--- src/rtl/booth_r4_multiplier_if.sv ---
// Control and data bundle for booth_r4_multiplier: the execute stage drives the
// master side, the multiplier implements the slave side.
interface booth_r4_multiplier_if #(
  parameter int WIDTH = 64
);
  // Handshake: op_start is a request level that is honoured only on an edge
  // where the unit is in IDLE and op_clear is low; it is silently ignored in
  // CALC and DONE. op_done is a one-cycle completion pulse, and result is valid
  // from that pulse until the next accepted start or clear. op_clear aborts on
  // any edge and wins over op_start.
  logic                 op_start;
  logic                 op_clear;
  logic                 signed_mode;
  logic [WIDTH-1:0]     multiplier;
  logic [WIDTH-1:0]     multiplicand;
  logic                 busy;
  logic                 op_done;
  logic [2*WIDTH-1:0]   result;
  logic [1:0]           dbg_state;

  modport master (
    output op_start, op_clear, signed_mode, multiplier, multiplicand,
    input  busy, op_done, result, dbg_state
  );

  modport slave (
    input  op_start, op_clear, signed_mode, multiplier, multiplicand,
    output busy, op_done, result, dbg_state
  );
endinterface

--- src/rtl/booth_r4_multiplier.sv ---
// Iterative radix-4 Booth multiplier: retires two multiplier bits per clock,
// signed or unsigned per operation, with a result register held between ops.
module booth_r4_multiplier #(
  parameter  int WIDTH = 64,
  localparam int ITER  = (WIDTH + 2) / 2
) (
  input logic                  clk,
  input logic                  reset_n,
  booth_r4_multiplier_if.slave bus
);

  localparam int EW = WIDTH + 2;       // extended operand width
  localparam int HW = WIDTH + 3;       // upper accumulator half, holds +/-2M
  localparam int AW = HW + EW + 1;     // upper half, multiplier, implicit bit
  localparam int CW = $clog2(ITER + 1);

  typedef enum logic [1:0] {
    S_IDLE = 2'd0,
    S_CALC = 2'd1,
    S_DONE = 2'd2
  } state_t;

  state_t               state_q, state_d;
  logic [AW-1:0]        acc_q;
  logic [EW-1:0]        mcand_q;
  logic [CW-1:0]        cnt_q;
  logic [2*WIDTH-1:0]   result_q;

  logic                 accept;
  logic                 last_step;
  logic [EW-1:0]        ext_a, ext_b;
  logic [HW-1:0]        m_ext, m_dbl, pp_mag, pp_add, hi_sum;
  logic                 pp_neg;
  logic [AW-1:0]        acc_step;

  assign accept    = (state_q == S_IDLE) && bus.op_start && !bus.op_clear;
  assign last_step = (cnt_q == CW'(1));

  assign ext_a = bus.signed_mode ? {{2{bus.multiplier[WIDTH-1]}}, bus.multiplier}
                                 : {2'b00, bus.multiplier};
  assign ext_b = bus.signed_mode ? {{2{bus.multiplicand[WIDTH-1]}}, bus.multiplicand}
                                 : {2'b00, bus.multiplicand};

  // FSM state register
  always_ff @(posedge clk or negedge reset_n) begin
    if (!reset_n) state_q <= S_IDLE;
    else          state_q <= state_d;
  end

  // FSM next-state logic
  always_comb begin
    state_d = state_q;
    case (state_q)
      S_IDLE:  if (accept) state_d = S_CALC;
      S_CALC:  if (last_step) state_d = S_DONE;
      S_DONE:  state_d = S_IDLE;
      default: state_d = S_IDLE;
    endcase
    if (bus.op_clear) state_d = S_IDLE;
  end

  // Booth recoding of the window {b(i+1), b(i), b(i-1)} at the accumulator LSBs
  assign m_ext = {mcand_q[EW-1], mcand_q};
  assign m_dbl = {m_ext[HW-2:0], 1'b0};

  always_comb begin
    pp_mag = '0;
    pp_neg = 1'b0;
    case (acc_q[2:0])
      3'b001, 3'b010: pp_mag = m_ext;
      3'b011:         pp_mag = m_dbl;
      3'b100: begin   pp_mag = m_dbl; pp_neg = 1'b1; end
      3'b101, 3'b110: begin pp_mag = m_ext; pp_neg = 1'b1; end
      default: begin  pp_mag = '0;    pp_neg = 1'b0; end
    endcase
  end

  // Subtraction is the one's complement plus a carry-in of one
  assign pp_add   = pp_neg ? ~pp_mag : pp_mag;
  assign hi_sum   = acc_q[AW-1 -: HW] + pp_add + HW'(pp_neg);
  assign acc_step = AW'($signed({hi_sum, acc_q[EW:0]}) >>> 2);

  // Datapath: operands, accumulator, iteration counter and held result
  always_ff @(posedge clk or negedge reset_n) begin
    if (!reset_n) begin
      acc_q    <= '0;
      mcand_q  <= '0;
      cnt_q    <= '0;
      result_q <= '0;
    end else if (bus.op_clear) begin
      acc_q    <= '0;
      mcand_q  <= '0;
      cnt_q    <= '0;
      result_q <= '0;
    end else if (accept) begin
      acc_q   <= {{HW{1'b0}}, ext_a, 1'b0};
      mcand_q <= ext_b;
      cnt_q   <= CW'(ITER);
    end else if (state_q == S_CALC) begin
      acc_q <= acc_step;
      cnt_q <= cnt_q - CW'(1);
      // The product sits just above the implicit bit once all steps are done
      if (last_step) result_q <= acc_step[2*WIDTH:1];
    end
  end

  assign bus.busy      = (state_q == S_CALC);
  assign bus.op_done   = (state_q == S_DONE);
  assign bus.result    = result_q;
  assign bus.dbg_state = state_q;

endmodule

--- src/flat_wrapper.sv ---
// flat-port wrapper written by rule: the top's interface ports become plain ports
module booth_r4_multiplier_flat 
#(
  parameter  int WIDTH = 64,
  localparam int ITER  = (WIDTH + 2) / 2
)
  (clk, reset_n, bus_op_start, bus_op_clear, bus_signed_mode, bus_multiplier, bus_multiplicand, bus_busy, bus_op_done, bus_result, bus_dbg_state);
  booth_r4_multiplier_if #(.WIDTH(WIDTH)) bus_i ();
  input logic clk;
  input logic reset_n;
  input wire logic [$bits(bus_i.op_start)-1:0] bus_op_start;
  input wire logic [$bits(bus_i.op_clear)-1:0] bus_op_clear;
  input wire logic [$bits(bus_i.signed_mode)-1:0] bus_signed_mode;
  input wire logic [$bits(bus_i.multiplier)-1:0] bus_multiplier;
  input wire logic [$bits(bus_i.multiplicand)-1:0] bus_multiplicand;
  output wire logic [$bits(bus_i.busy)-1:0] bus_busy;
  output wire logic [$bits(bus_i.op_done)-1:0] bus_op_done;
  output wire logic [$bits(bus_i.result)-1:0] bus_result;
  output wire logic [$bits(bus_i.dbg_state)-1:0] bus_dbg_state;
  assign bus_i.op_start = bus_op_start;
  assign bus_i.op_clear = bus_op_clear;
  assign bus_i.signed_mode = bus_signed_mode;
  assign bus_i.multiplier = bus_multiplier;
  assign bus_i.multiplicand = bus_multiplicand;
  assign bus_busy = bus_i.busy;
  assign bus_op_done = bus_i.op_done;
  assign bus_result = bus_i.result;
  assign bus_dbg_state = bus_i.dbg_state;
  booth_r4_multiplier #(.WIDTH(WIDTH)) u_core (.clk(clk), .reset_n(reset_n), .bus(bus_i));
endmodule
--- config.mk ---
export PLATFORM = asap7
export DESIGN_NAME = booth_r4_multiplier_flat
export DESIGN_NICKNAME = d
export VERILOG_FILES = /design/src/rtl/booth_r4_multiplier_if.sv /design/src/rtl/booth_r4_multiplier.sv /design/src/flat_wrapper.sv
export SDC_FILE = /design/constraint.sdc
export NUM_CORES = 1
export LEC_CHECK = 0
export BUFFER_PORTS_ARGS = -buffer_cell BUFx2_ASAP7_75t_R
export CAP_MARGIN = 20
export CORE_MARGIN = 1
export CORE_UTILIZATION = 60
export CORNER = TC
export CTS_CLUSTER_SIZE = 40
export DETAILED_ROUTE_END_ITERATION = 6
export PLACE_DENSITY_LB_ADDON = 0.1
export SETUP_SLACK_MARGIN = 50.0
export SYNTH_ARGS = -nofsm -noshare
export SYNTH_HDL_FRONTEND = slang
export SYNTH_SLANG_ARGS = --single-unit
--- constraint.sdc ---
# times in ps, capacitances in fF
create_clock -name clk -period 1195 [get_ports clk]
set_clock_uncertainty 20 [all_clocks]
set_input_delay 119.5 -clock clk [delete_from_list [all_inputs] [get_ports clk]]
set_output_delay 119.5 -clock clk [all_outputs]
set_load 2 [all_outputs]
==> impl_results.md, run 1 <==
* Status: completed
* Hold WC Path Type: input port to async pin
* Total of max-cap violations at 0
* Clock transition at the registers of the reported paths at 18 ps
* Most common cell in the synthesized netlist: DFFASRHQNx1
* Detail Placement HPWL at 6555 um
* Period utilization at 64.05%
* Initial Util at 60.66%
* Startpoint Class: flip-flop
* Synth Instances at 2485
* Synth Flop Type: DFFASRHQNx1
* Post-CTS Resized at 0
* Fraction of layout cells with a size suffix above 1 at 34.08%
* Worst Path Arrival at 818 ps
* Drt initial violations at 823
* IO buf count at 264
* Detailed Routing Iterations Pass 1 at 6
* Leading area contributor after synthesis: DFFASRHQNx1
* Crit path capture type: flip-flop
* Tmin final at 765.4 ps
* Total wire length at 9193 um
* Max Freq at 1306 MHz
* Placed Instance Area at 382.3 um2
* Die area at 688.7 um2
* TritonCTS clock tree: built
* PwrDens at 2977 mW/mm2
* Total global routing overflow at 0
* Post-CTS Setup Bufs at 0
* Final setup violation count at 0
* Hold Slack at 7.953 ps
* Vias in the first global route at 23930
* Worst reg2reg path endpoint: u_core.bus.result[116]$_DFFE_PN0P_
* Synth Warn # at 1
* Via density at 8.576
* Slew @ Worst Pin at 294.4 ps
* ANT nets after route at 0
* Synth top area cells: DFFASRHQNx1 36%, NAND2x1 7.2%, XNOR2x2 4.9%
* Antenna diode count at 0
* Crit path required time at 1248 ps
* Clock Latency Late Sink at 97 ps
* DRC at 0
* Crit path launch: u_core.acc_q[2]$_DFFE_PN0P_
* Most frequent cells after synthesis: 333 x DFFASRHQNx1, 290 x NAND2x1, 248 x INVx1, 159 x OR3x1, 143 x BUFx2
* Row cnt at 89
* R2R Path Start: u_core.acc_q[2]$_DFFE_PN0P_
* H-Tree Depth at 1
* First-pass GRT wire length at 13690 um
* WL/cell at 2.907 um
* Filler instances at 3041
* Ports at 265
* Yosys top cell area share at 35.80%
* Synth Register Bits at 333
* Lkg Pwr at 294.7 nW
* Hold_buf cts at 0
* CORE AREA at 581.3 um2
* RePlAce Congestion at 0.6414
* Synthesis-to-finish area growth at 10.99%
* Design area at 391.4 um2
* Sequential area share after synthesis at 35.80%
* Library cells used by synthesis at 43
* Chip Height at 26.24 um
* FF-to-FF path depth at 18
* Largest net degree at the start of global routing at 139
* Clock root buffer: BUFx8
* Worst R2R Setup Slack at 430 ps
* CTS sink cnt at 333
* CTS Buf Count at 21
* # nets final at 3104
* Ys async rst share at 100.0%
* Clk buf depth at 3
* Relative slew slack at 8.008%
* Routed via count at 27120
* Endpoints failing hold at 0
* Die width at 26.24 um
* Worst vdd ir at 1.462 mV
* Critical path type: flip-flop to flip-flop
* Syn_area_per_cell at 0.1419 um2
* Cell area after synthesis at 352.6 um2
* End of the critical path: u_core.bus.result[116]$_DFFE_PN0P_
* Critical path peak fanout at 138
* Slew Viols, Final at 0
* RSZ-0062 raised after global routing: false
* Setup tns final at 0 ps
* GRT Util Overall at 15.40%
==> sequential cells by signal, summed over array words and instances (netlist names) <==
signal,cells
u_core.acc_q,132
u_core.mcand_q,65
u_core.bus.result,128
u_core.cnt_q,6
u_core.bus.dbg_state,2
==> cells by family (layout without fill, tap and decap cells) <==
logic type	after synthesis	count (layout)	synth area share [%]
DFF	333	333	35.80
buffers and inverters	402	569	6.388
xor gates and xnor gates	204	204	9.278
adders and majority gates	63	63	2.365
other	1	333	0.01240
and+or+nand+nor	777	777	19.87
AOI/OAI and AO/OA	705	705	26.29
==> area by class of cell <==
type                    instances  area (um2)  area share (%)
clock inverters                10       1.516          0.3874
multi-input cells            1749       203.8           52.08
repair buffers                284       21.91           5.599
flip-flops and latches        333       126.2           32.25
well taps                     178       5.190           1.326
clock buffers                  27       7.203           1.840
inverters                     248       10.95           2.797
tie cells                     333       14.57           3.721
==> per-stage QoR <==
stage	instances	util, %	setup slack (ps)	total power [W]
floorplan	2817	-	557.5	0.0008126
global placement	3124	65.76	454.8	0.0008931
detailed placement	3124	65.76	446.6	0.0008988
CTS	3161	67.26	446.2	0.001157
global route	3162	67.33	411.5	0.001196
finish	3162	67.33	429.6	0.001165
==> power breakdown <==
part	leakage, nW	internal [W]	switching [W]
clock network	12.5	0.000132	0.000129
registers	49.7	0.000281	0.0000528
logic	232	0.000249	0.000322
==> per-layer routing <==
| layer | track usage, % | up-vias | wire length [um] |
|---|---|---|---|
| M1 | - | 9434 | - |
| M2 | 36.88 | 15010 | 3059 |
| M3 | 30.74 | 2389 | 4443 |
| M4 | 4.466 | 282 | 1363 |
| M5 | 3.478 | 4 | 321 |
| M6 | 0 | 0 | 5 |
| M7 | 0 | - | 0 |
==> worst max-delay path, cell delays in order (launching register included) <==
cell and delay, ps:
DFFASRHQNx1 59, BUFx10 40, INVx2 17, BUFx3 60, OR3x1 58, AND3x1 26, INVx1 17, FAx1 29
INVx1 25, AOI21x1 14, AO31x2 26, AO33x2 46, OR5x1 56, AO211x2 31, AO21x1 32, AO21x1 31
OA21x2 27, XOR2x2 34, OA211x2 25
==> worst min path at each step <==
| stage | start | to | slack, ps | depth (start not counted) |
|---|---|---|---|---|
| finish | reset_n | u_core.bus.result[49]$_DFFE_PN0P_ | 8 | 1 |
| detailed placement | u_core.bus.result[73]$_DFFE_PN0P_ | u_core.bus.result[73]$_DFFE_PN0P_ | 37 | 1 |
| global route | reset_n | u_core.bus.result[47]$_DFFE_PN0P_ | 5 | 1 |
| CTS | reset_n | u_core.bus.result[49]$_DFFE_PN0P_ | 12 | 1 |
| floorplan | u_core.bus.result[82]$_DFFE_PN0P_ | u_core.bus.result[82]$_DFFE_PN0P_ | 35 | 1 |
| global placement | u_core.bus.result[73]$_DFFE_PN0P_ | u_core.bus.result[73]$_DFFE_PN0P_ | 37 | 1 |
==> layout by cell type, fill, tap and decap left out, drive strengths merged, types with 2 or more instances in the layout <==
master and instances:
AND2 43, AND3 89, XNOR2 108, AO32 96, OR3 159, NOR3 6
OR4 56, AO31 57, AOI221 8, AO22 7, AO221 10, NOR2 46
OA22 2, OA21 110, AOI211 4, XOR2 96, OAI21 41, OA31 50
BUF 311, DFFASRHQN 333, AO33 2, OR2 51, TIEHI 333, NAND2 290
MAJ 62, AO211 6, CKINVDC 2, NAND3 3, OR5 2, AND5 3
AND4 29, OA211 103, OA222 2, OAI22 50, AO21 121, AOI22 4
INV 256, AOI21 31
No activity file was read; power rests on OpenSTA's default activity.
==> inputs of run 2 (changes only) <==
--- a/config.mk
+++ b/config.mk
@@ -5,6 +5,7 @@
 export SDC_FILE = /design/constraint.sdc
 export NUM_CORES = 1
 export LEC_CHECK = 0
+export ABC_AREA = 1
 export BUFFER_PORTS_ARGS = -buffer_cell BUFx2_ASAP7_75t_R
 export CAP_MARGIN = 20
 export CORE_MARGIN = 1
==> constraint.sdc (replaced) <==
# times in ps, capacitances in fF
create_clock -name clk -period 750 [get_ports clk]
set_clock_uncertainty 20 [all_clocks]
set_input_delay 75 -clock clk [delete_from_list [all_inputs] [get_ports clk]]
set_output_delay 75 -clock clk [all_outputs]
set_load 2 [all_outputs]
==> run 2 against run 1 <==
Global-route usage rose by 0.51 points. Fmax is 9.4% higher. Sequential power grew 55%. Worst setup slack worse by 380 ps. Clock power rose by 63%. Non-clock buffer count rose by 201. Flip-flop and latch count stayed put. Synthesized cell count up 23%. Area after synthesis increased by 7.2%. Core utilization increased by 1.9 points. Power rose by 82%. Via count increased by 14%. Critical endpoint unchanged.
==> impl_results.md, run 2 <==
* Worst Min Path Start: bus_multiplier[62]
* Hold WC Path Type: input port to flip-flop
* Chip Height at 27.10 um
* Clock root buffer: BUFx8
* Worst vdd ir at 2.644 mV
* Largest family of logic cells by synthesized area: compound AO/OA/AOI/OAI gates
* Post-CTS Resized at 0
* Die area at 734.4 um2
* Synthesis-to-finish area growth at 14.03%
* Leading cell type in the layout, fill and taps excluded: INVx1
* DRC at 0
* Critical path type: flip-flop to flip-flop
* Synth top area cells: DFFASRHQNx1 33%, OAI21x1 9.7%, AOI21x1 9.3%
* Syn_area_per_cell at 0.1233 um2
* Synth Register Bits at 333
* Period utilization at 93.31%
* Sequential area share after synthesis at 33.39%
* Crit path required time at 795 ps
* Slew Viols, Final at 0
* Total global routing overflow at 0
* Placed Instance Area at 407.5 um2
* Synth Flop Type: DFFASRHQNx1
* ANT nets after route at 0
* Most frequent cells in the layout: 576 x INVx1, 459 x BUFx2, 386 x NAND2x1
* IO buf count at 264
* Synth Instances at 3066
* Library cells used by synthesis at 40
* Hold Slack at 5.427 ps
* Final Total Pwr at 0.002123 W
* Tmin final at 699.8 ps
* Status: completed
* CORE AREA at 622.4 um2
* Drt initial violations at 777
* XOR/XNOR share of the synthesized area at 2.723%
* Lkg Pwr at 311.6 nW
* Layout Cells excl Fill at 3947
* Adder-Cell Fraction of Synth Area at 0.1581%
* RSZ-0062 raised after global routing: false
* Fraction of layout cells with a size suffix above 1 at 19.29%
* Clock transition at the registers of the reported paths at 17 ps
* Initial Util at 60.74%
* Vias in the first global route at 28020
* Via density at 7.811
* Design area at 431.0 um2
* First-pass GRT wire length at 15060 um
* Ports at 265
* Total of max-cap violations at 0
* R2R Path Start: u_core.acc_q[1]$_DFFE_PN0P_
* WL/cell at 2.500 um
* Cell area after synthesis at 378.0 um2
* Synth Warn # at 1
* Final setup violation count at 0
* # nets final at 3884
* Post-synthesis simple-gate area fraction at 23.00%
* Antenna diode count at 0
* Routed via count at 30830
* Ys async rst share at 100.0%
* Largest net degree at the start of global routing at 192
* WL M2 at 3223 um
* Crit path capture type: flip-flop
* M3 Wirelength at 4813 um
* Area fraction in compound gates after synthesis at 30.43%
* Critical path peak fanout at 98
* RePlAce Congestion at 0.6227
* Endpoints failing hold at 0
* Placed insts at 3716
* Slew @ Worst Pin at 261.9 ps
* Max Freq at 1429 MHz
* PwrDens at 4926 mW/mm2
* Leading area contributor after synthesis: DFFASRHQNx1
* Crit path launch: u_core.acc_q[1]$_DFFE_PN0P_
* TritonCTS clock tree: built
* GRT Util Overall at 15.91%
* Die width at 27.10 um
* H-Tree Depth at 1
* Total wire length at 9866 um
* Setup tns final at 0 ps
* Routed wl M4 at 1556 um
* Largest register FFs at 132
* Most frequent cells after synthesis: 579 x INVx1, 386 x NAND2x1, 333 x DFFASRHQNx1, 314 x OAI21x1, 303 x AOI21x1
* Detail Placement HPWL at 7350 um
* Detailed Routing Iterations Pass 1 at 4
* Startpoint Class: flip-flop
* Worst Path Arrival at 744 ps
* Most common cell in the synthesized netlist: INVx1
* Yosys top cell area share at 33.39%
* Relative slew slack at 18.16%
* CTS sink cnt at 333
* Clock Latency Late Sink at 99 ps
* Clk buf depth at 3
* Largest Register: u_core.acc_q
* Row cnt at 92
* CTS Buf Count at 20
[run 2: final timing paths]
kind,cells after the start,endpoint,slack [ps]
worst min register to register,1,u_core.acc_q[64]$_DFFE_PN0P_,37
worst max-delay path,16,u_core.bus.result[116]$_DFFE_PN0P_,50
worst max register to register,16,u_core.bus.result[116]$_DFFE_PN0P_,50
max in group asynchronous,5,u_core.acc_q[125]$_DFFE_PN0P_,481
worst min-delay path,3,u_core.acc_q[63]$_DFFE_PN0P_,5
min in group asynchronous,4,u_core.bus.result[111]$_DFFE_PN0P_,14
[run 2: what timing repair did]
item	CTS	global route
hold buffers	194	1
endpoints found under the hold margin	233	1
setup buffers	0	0
[run 2: final cells by class]
class	instances	area, um2
clock buffers	30	7.757
fillers	3309	191.3
multi-input cells	1991	212.9
clock inverters	5	1.181
well taps	184	5.365
inverters	586	25.86
flip-flops and latches	333	126.2
repair buffers	485	37.19
tie cells	333	14.57
[run 2: worst max-delay path, cell delays in order, from the launching register on]
cell         delay (ps)
DFFASRHQNx1          95
NOR2x2               34
NOR2x2               22
BUFx10               53
NAND3x1              70
NAND2x1              23
XOR2x2               46
NOR2x1               25
AOI21x1              23
INVx1                14
AOI21x1              19
INVx1                17
OAI21x1              40
NOR2x1               22
AOI21x1              16
XNOR2x2              39
OAI21x1              13
[run 2: per-stage QoR]
| step | utilization [%] | setup WS [ps] |
|---|---|---|
| 6_report | 69.26 | 50.18 |
| 3_5_place_dp | 65.47 | 108.5 |
| 3_3_place_gp | 65.47 | 120.2 |
| 2_1_floorplan | - | 206.8 |
| 4_1_cts | 69.17 | 95.73 |
| 5_1_grt | 69.26 | 54.17 |
[run 2: cells by family (layout without fill, tap and decap cells)]
logic type                 after synthesis  after routing
AOI/OAI and AO/OA                     1017           1017
and+or+nand+nor                        906            906
buffers and inverters                  741           1106
DFF                                    333            333
xor gates and xnor gates                64             64
adders and majority gates                4              4
other                                    1            333
[run 2: layer usage]
layer / up-vias / global-route usage (%)
M2: 16850 / 37.95
M4: 224 / 5.251
M3: 2602 / 31.98
M5: 2 / 2.757
M1: 11150 / -
M7: - / 0
M6: 0 / 0
[run 2: report_power, final]
part / switching [W] / leakage [nW] / internal [W] / total (W)
clock: 0.000201 / 13.0 / 0.000223 / 0.000424
sequential: 0.0000524 / 49.8 / 0.000462 / 0.000515
combinational: 0.000793 / 249 / 0.000391 / 0.00118
==> inputs of run 3 (changes only) <==
--- a/config.mk
+++ b/config.mk
@@ -8,6 +8,7 @@
 export ABC_AREA = 1
 export BUFFER_PORTS_ARGS = -buffer_cell BUFx2_ASAP7_75t_R
 export CAP_MARGIN = 20
+export CORE_ASPECT_RATIO = 1.25
 export CORE_MARGIN = 1
 export CORE_UTILIZATION = 60
 export CORNER = TC
==> run 3 against run 2 <==
The flow now finishes with violations (max-slew violations). Clock-buffer cell count down 7. Global-route usage down 0.18 points. Flip-flop and latch count unchanged. Critical endpoint is now u_core.bus.result[126]$_DFFE_PN0P_. Largest cell class unchanged. Largest power group unchanged.
==> impl_results.md, run 3 (synthesis results as in run 2) <==
* Status: finished with violations
* Failing checks: max-slew violations
* RSZ-0062 raised after global routing: false
* Crit path required time at 798 ps
* Clock root buffer: BUFx8
* Final Total Pwr at 0.002074 W
* Via density at 7.676
* TritonCTS clock tree: built
* Max Freq at 1355 MHz
* Hold WC Path Type: input port to flip-flop
* Clk buf depth at 3
* Relative slew slack at -9.053%
* Crit path capture type: flip-flop
* IO buf count at 264
* Die area at 735.0 um2
* Clock Latency Late Sink at 94 ps
* Endpoints failing hold at 0
* ANT nets after route at 0
* Post-CTS Setup Bufs at 0
* Die width at 24.45 um
* Startpoint Class: flip-flop
* Lkg Pwr at 308.2 nW
* Largest net degree at the start of global routing at 192
* CTS sink cnt at 333
* First-pass GRT wire length at 14830 um
* CTS Buf Count at 19
* Worst Path Arrival at 786 ps
* Setup tns final at 0 ps
* Largest register FFs at 132
* Critical path type: flip-flop to flip-flop
* Tmin final at 737.9 ps
* Row cnt at 103
* Final setup violation count at 0
* PwrDens at 4842 mW/mm2
* WL/cell at 2.445 um
* Most frequent cells in the layout: 576 x INVx1, 419 x BUFx2, 386 x NAND2x1
* # nets final at 3853
* CORE AREA at 623.2 um2
* Total wire length at 9625 um
* DRC at 0
* Total of max-cap violations at 0
* Ports at 265
* Clock transition at the registers of the reported paths at 22 ps
* RePlAce Congestion at 0.6687
* Vias in the first global route at 28000
* Synthesis-to-finish area growth at 13.34%
* Slew Viols, Final at 19
* Worst vdd ir at 3.110 mV
* Chip Height at 30.06 um
* Fraction of layout cells with a size suffix above 1 at 18.61%
* Drt initial violations at 546
* Period utilization at 98.39%
* Slew @ Worst Pin at 349.0 ps
* H-Tree Depth at 1
* Total global routing overflow at 0
* Leading cell type in the layout, fill and taps excluded: INVx1
* Initial Util at 60.66%
* Detail Placement HPWL at 7252 um
* Critical path peak fanout at 98
* Antenna diode count at 0
* Routed via count at 30210
* Largest Register: u_core.acc_q
* Post-layout util at 68.74%
* Detailed Routing Iterations Pass 1 at 4
* GRT Util Overall at 15.73%
run 3: cell count changes in the layout (fill, tap and decap cells not counted), sizes merged:
cell and change:
BUF -37, INV +4
run 3: final timing paths:
kind	start	to	slack (ps)	cells after the start
setup / recovery	u_core.acc_q[1]$_DFFE_PN0P_	u_core.bus.result[126]$_DFFE_PN0P_	12	17
min in group asynchronous	reset_n	u_core.acc_q[101]$_DFFE_PN0P_	12	4
hold / removal	bus_multiplier[62]	u_core.acc_q[63]$_DFFE_PN0P_	1	3
setup reg to reg	u_core.acc_q[1]$_DFFE_PN0P_	u_core.bus.result[126]$_DFFE_PN0P_	12	17
hold reg to reg	u_core.acc_q[64]$_DFFE_PN0P_	u_core.acc_q[64]$_DFFE_PN0P_	37	1
max in group asynchronous	reset_n	u_core.mcand_q[16]$_DFFE_PN0P_	562	5
run 3: cell type report:
cell class / count / area, um2
fill: 3446 / 194.8
tap: 206 / 6.007
clock buffer: 23 / 6.415
multi-input combinational: 1991 / 213.0
sequential: 333 / 126.2
timing repair buffer: 455 / 34.98
tie: 333 / 14.57
inverter: 586 / 25.86
clock inverter: 9 / 1.356
run 3: stage by stage:
step	setup slack (ps)	hold slack (ps)	std cells	area, um2
after floorplan	206.8	33.84	3398	392.5
after global placement	110.7	36.95	3745	408.5
final	12.09	1.205	3936	428.4
after detailed placement	105.3	37.93	3745	408.5
after CTS	101.0	0.09330	3932	427.6
after global routing	32.04	0.1726	3936	428.4
run 3: routing by layer:
layer / up-vias / wire length (um) / track usage, %
M3: 2356 / 5055 / 34.54
M7: - / 1 / 0
M2: 16520 / 2992 / 34.74
M6: 4 / 4 / 0
M5: 10 / 323 / 3.364
M4: 242 / 1249 / 3.904
M1: 11080 / - / -
run 3: power breakdown:
part | switching [W] | total [W] | internal (W)
Clock | 0.000197 | 0.000385 | 0.000188
Sequential | 0.0000530 | 0.000515 | 0.000462
Combinational | 0.000784 | 0.00117 | 0.000391
run 3: critical path, cell delays in order (launching register included):
cell and delay (ps):
DFFASRHQNx1 94, NOR2x2 33, NOR2x2 22, BUFx10 51, NAND3x1 86, AOI21x1 23, NOR2x1 33, NOR2x1 38
NAND2x2 33, NOR2x2 21, NAND2x1 22, INVx1 14, OAI21x1 15, AOI21x1 23, NAND2x1 19, NAND2x1 14
XOR2x2 32, OAI21x1 13
run 3: timing repair:
| item | CTS | global route |
|---|---|---|
| hold buffers | 155 | 3 |
| hold endpoints to repair | 173 | 3 |
| endpoints found under the setup margin | 0 | 19 |
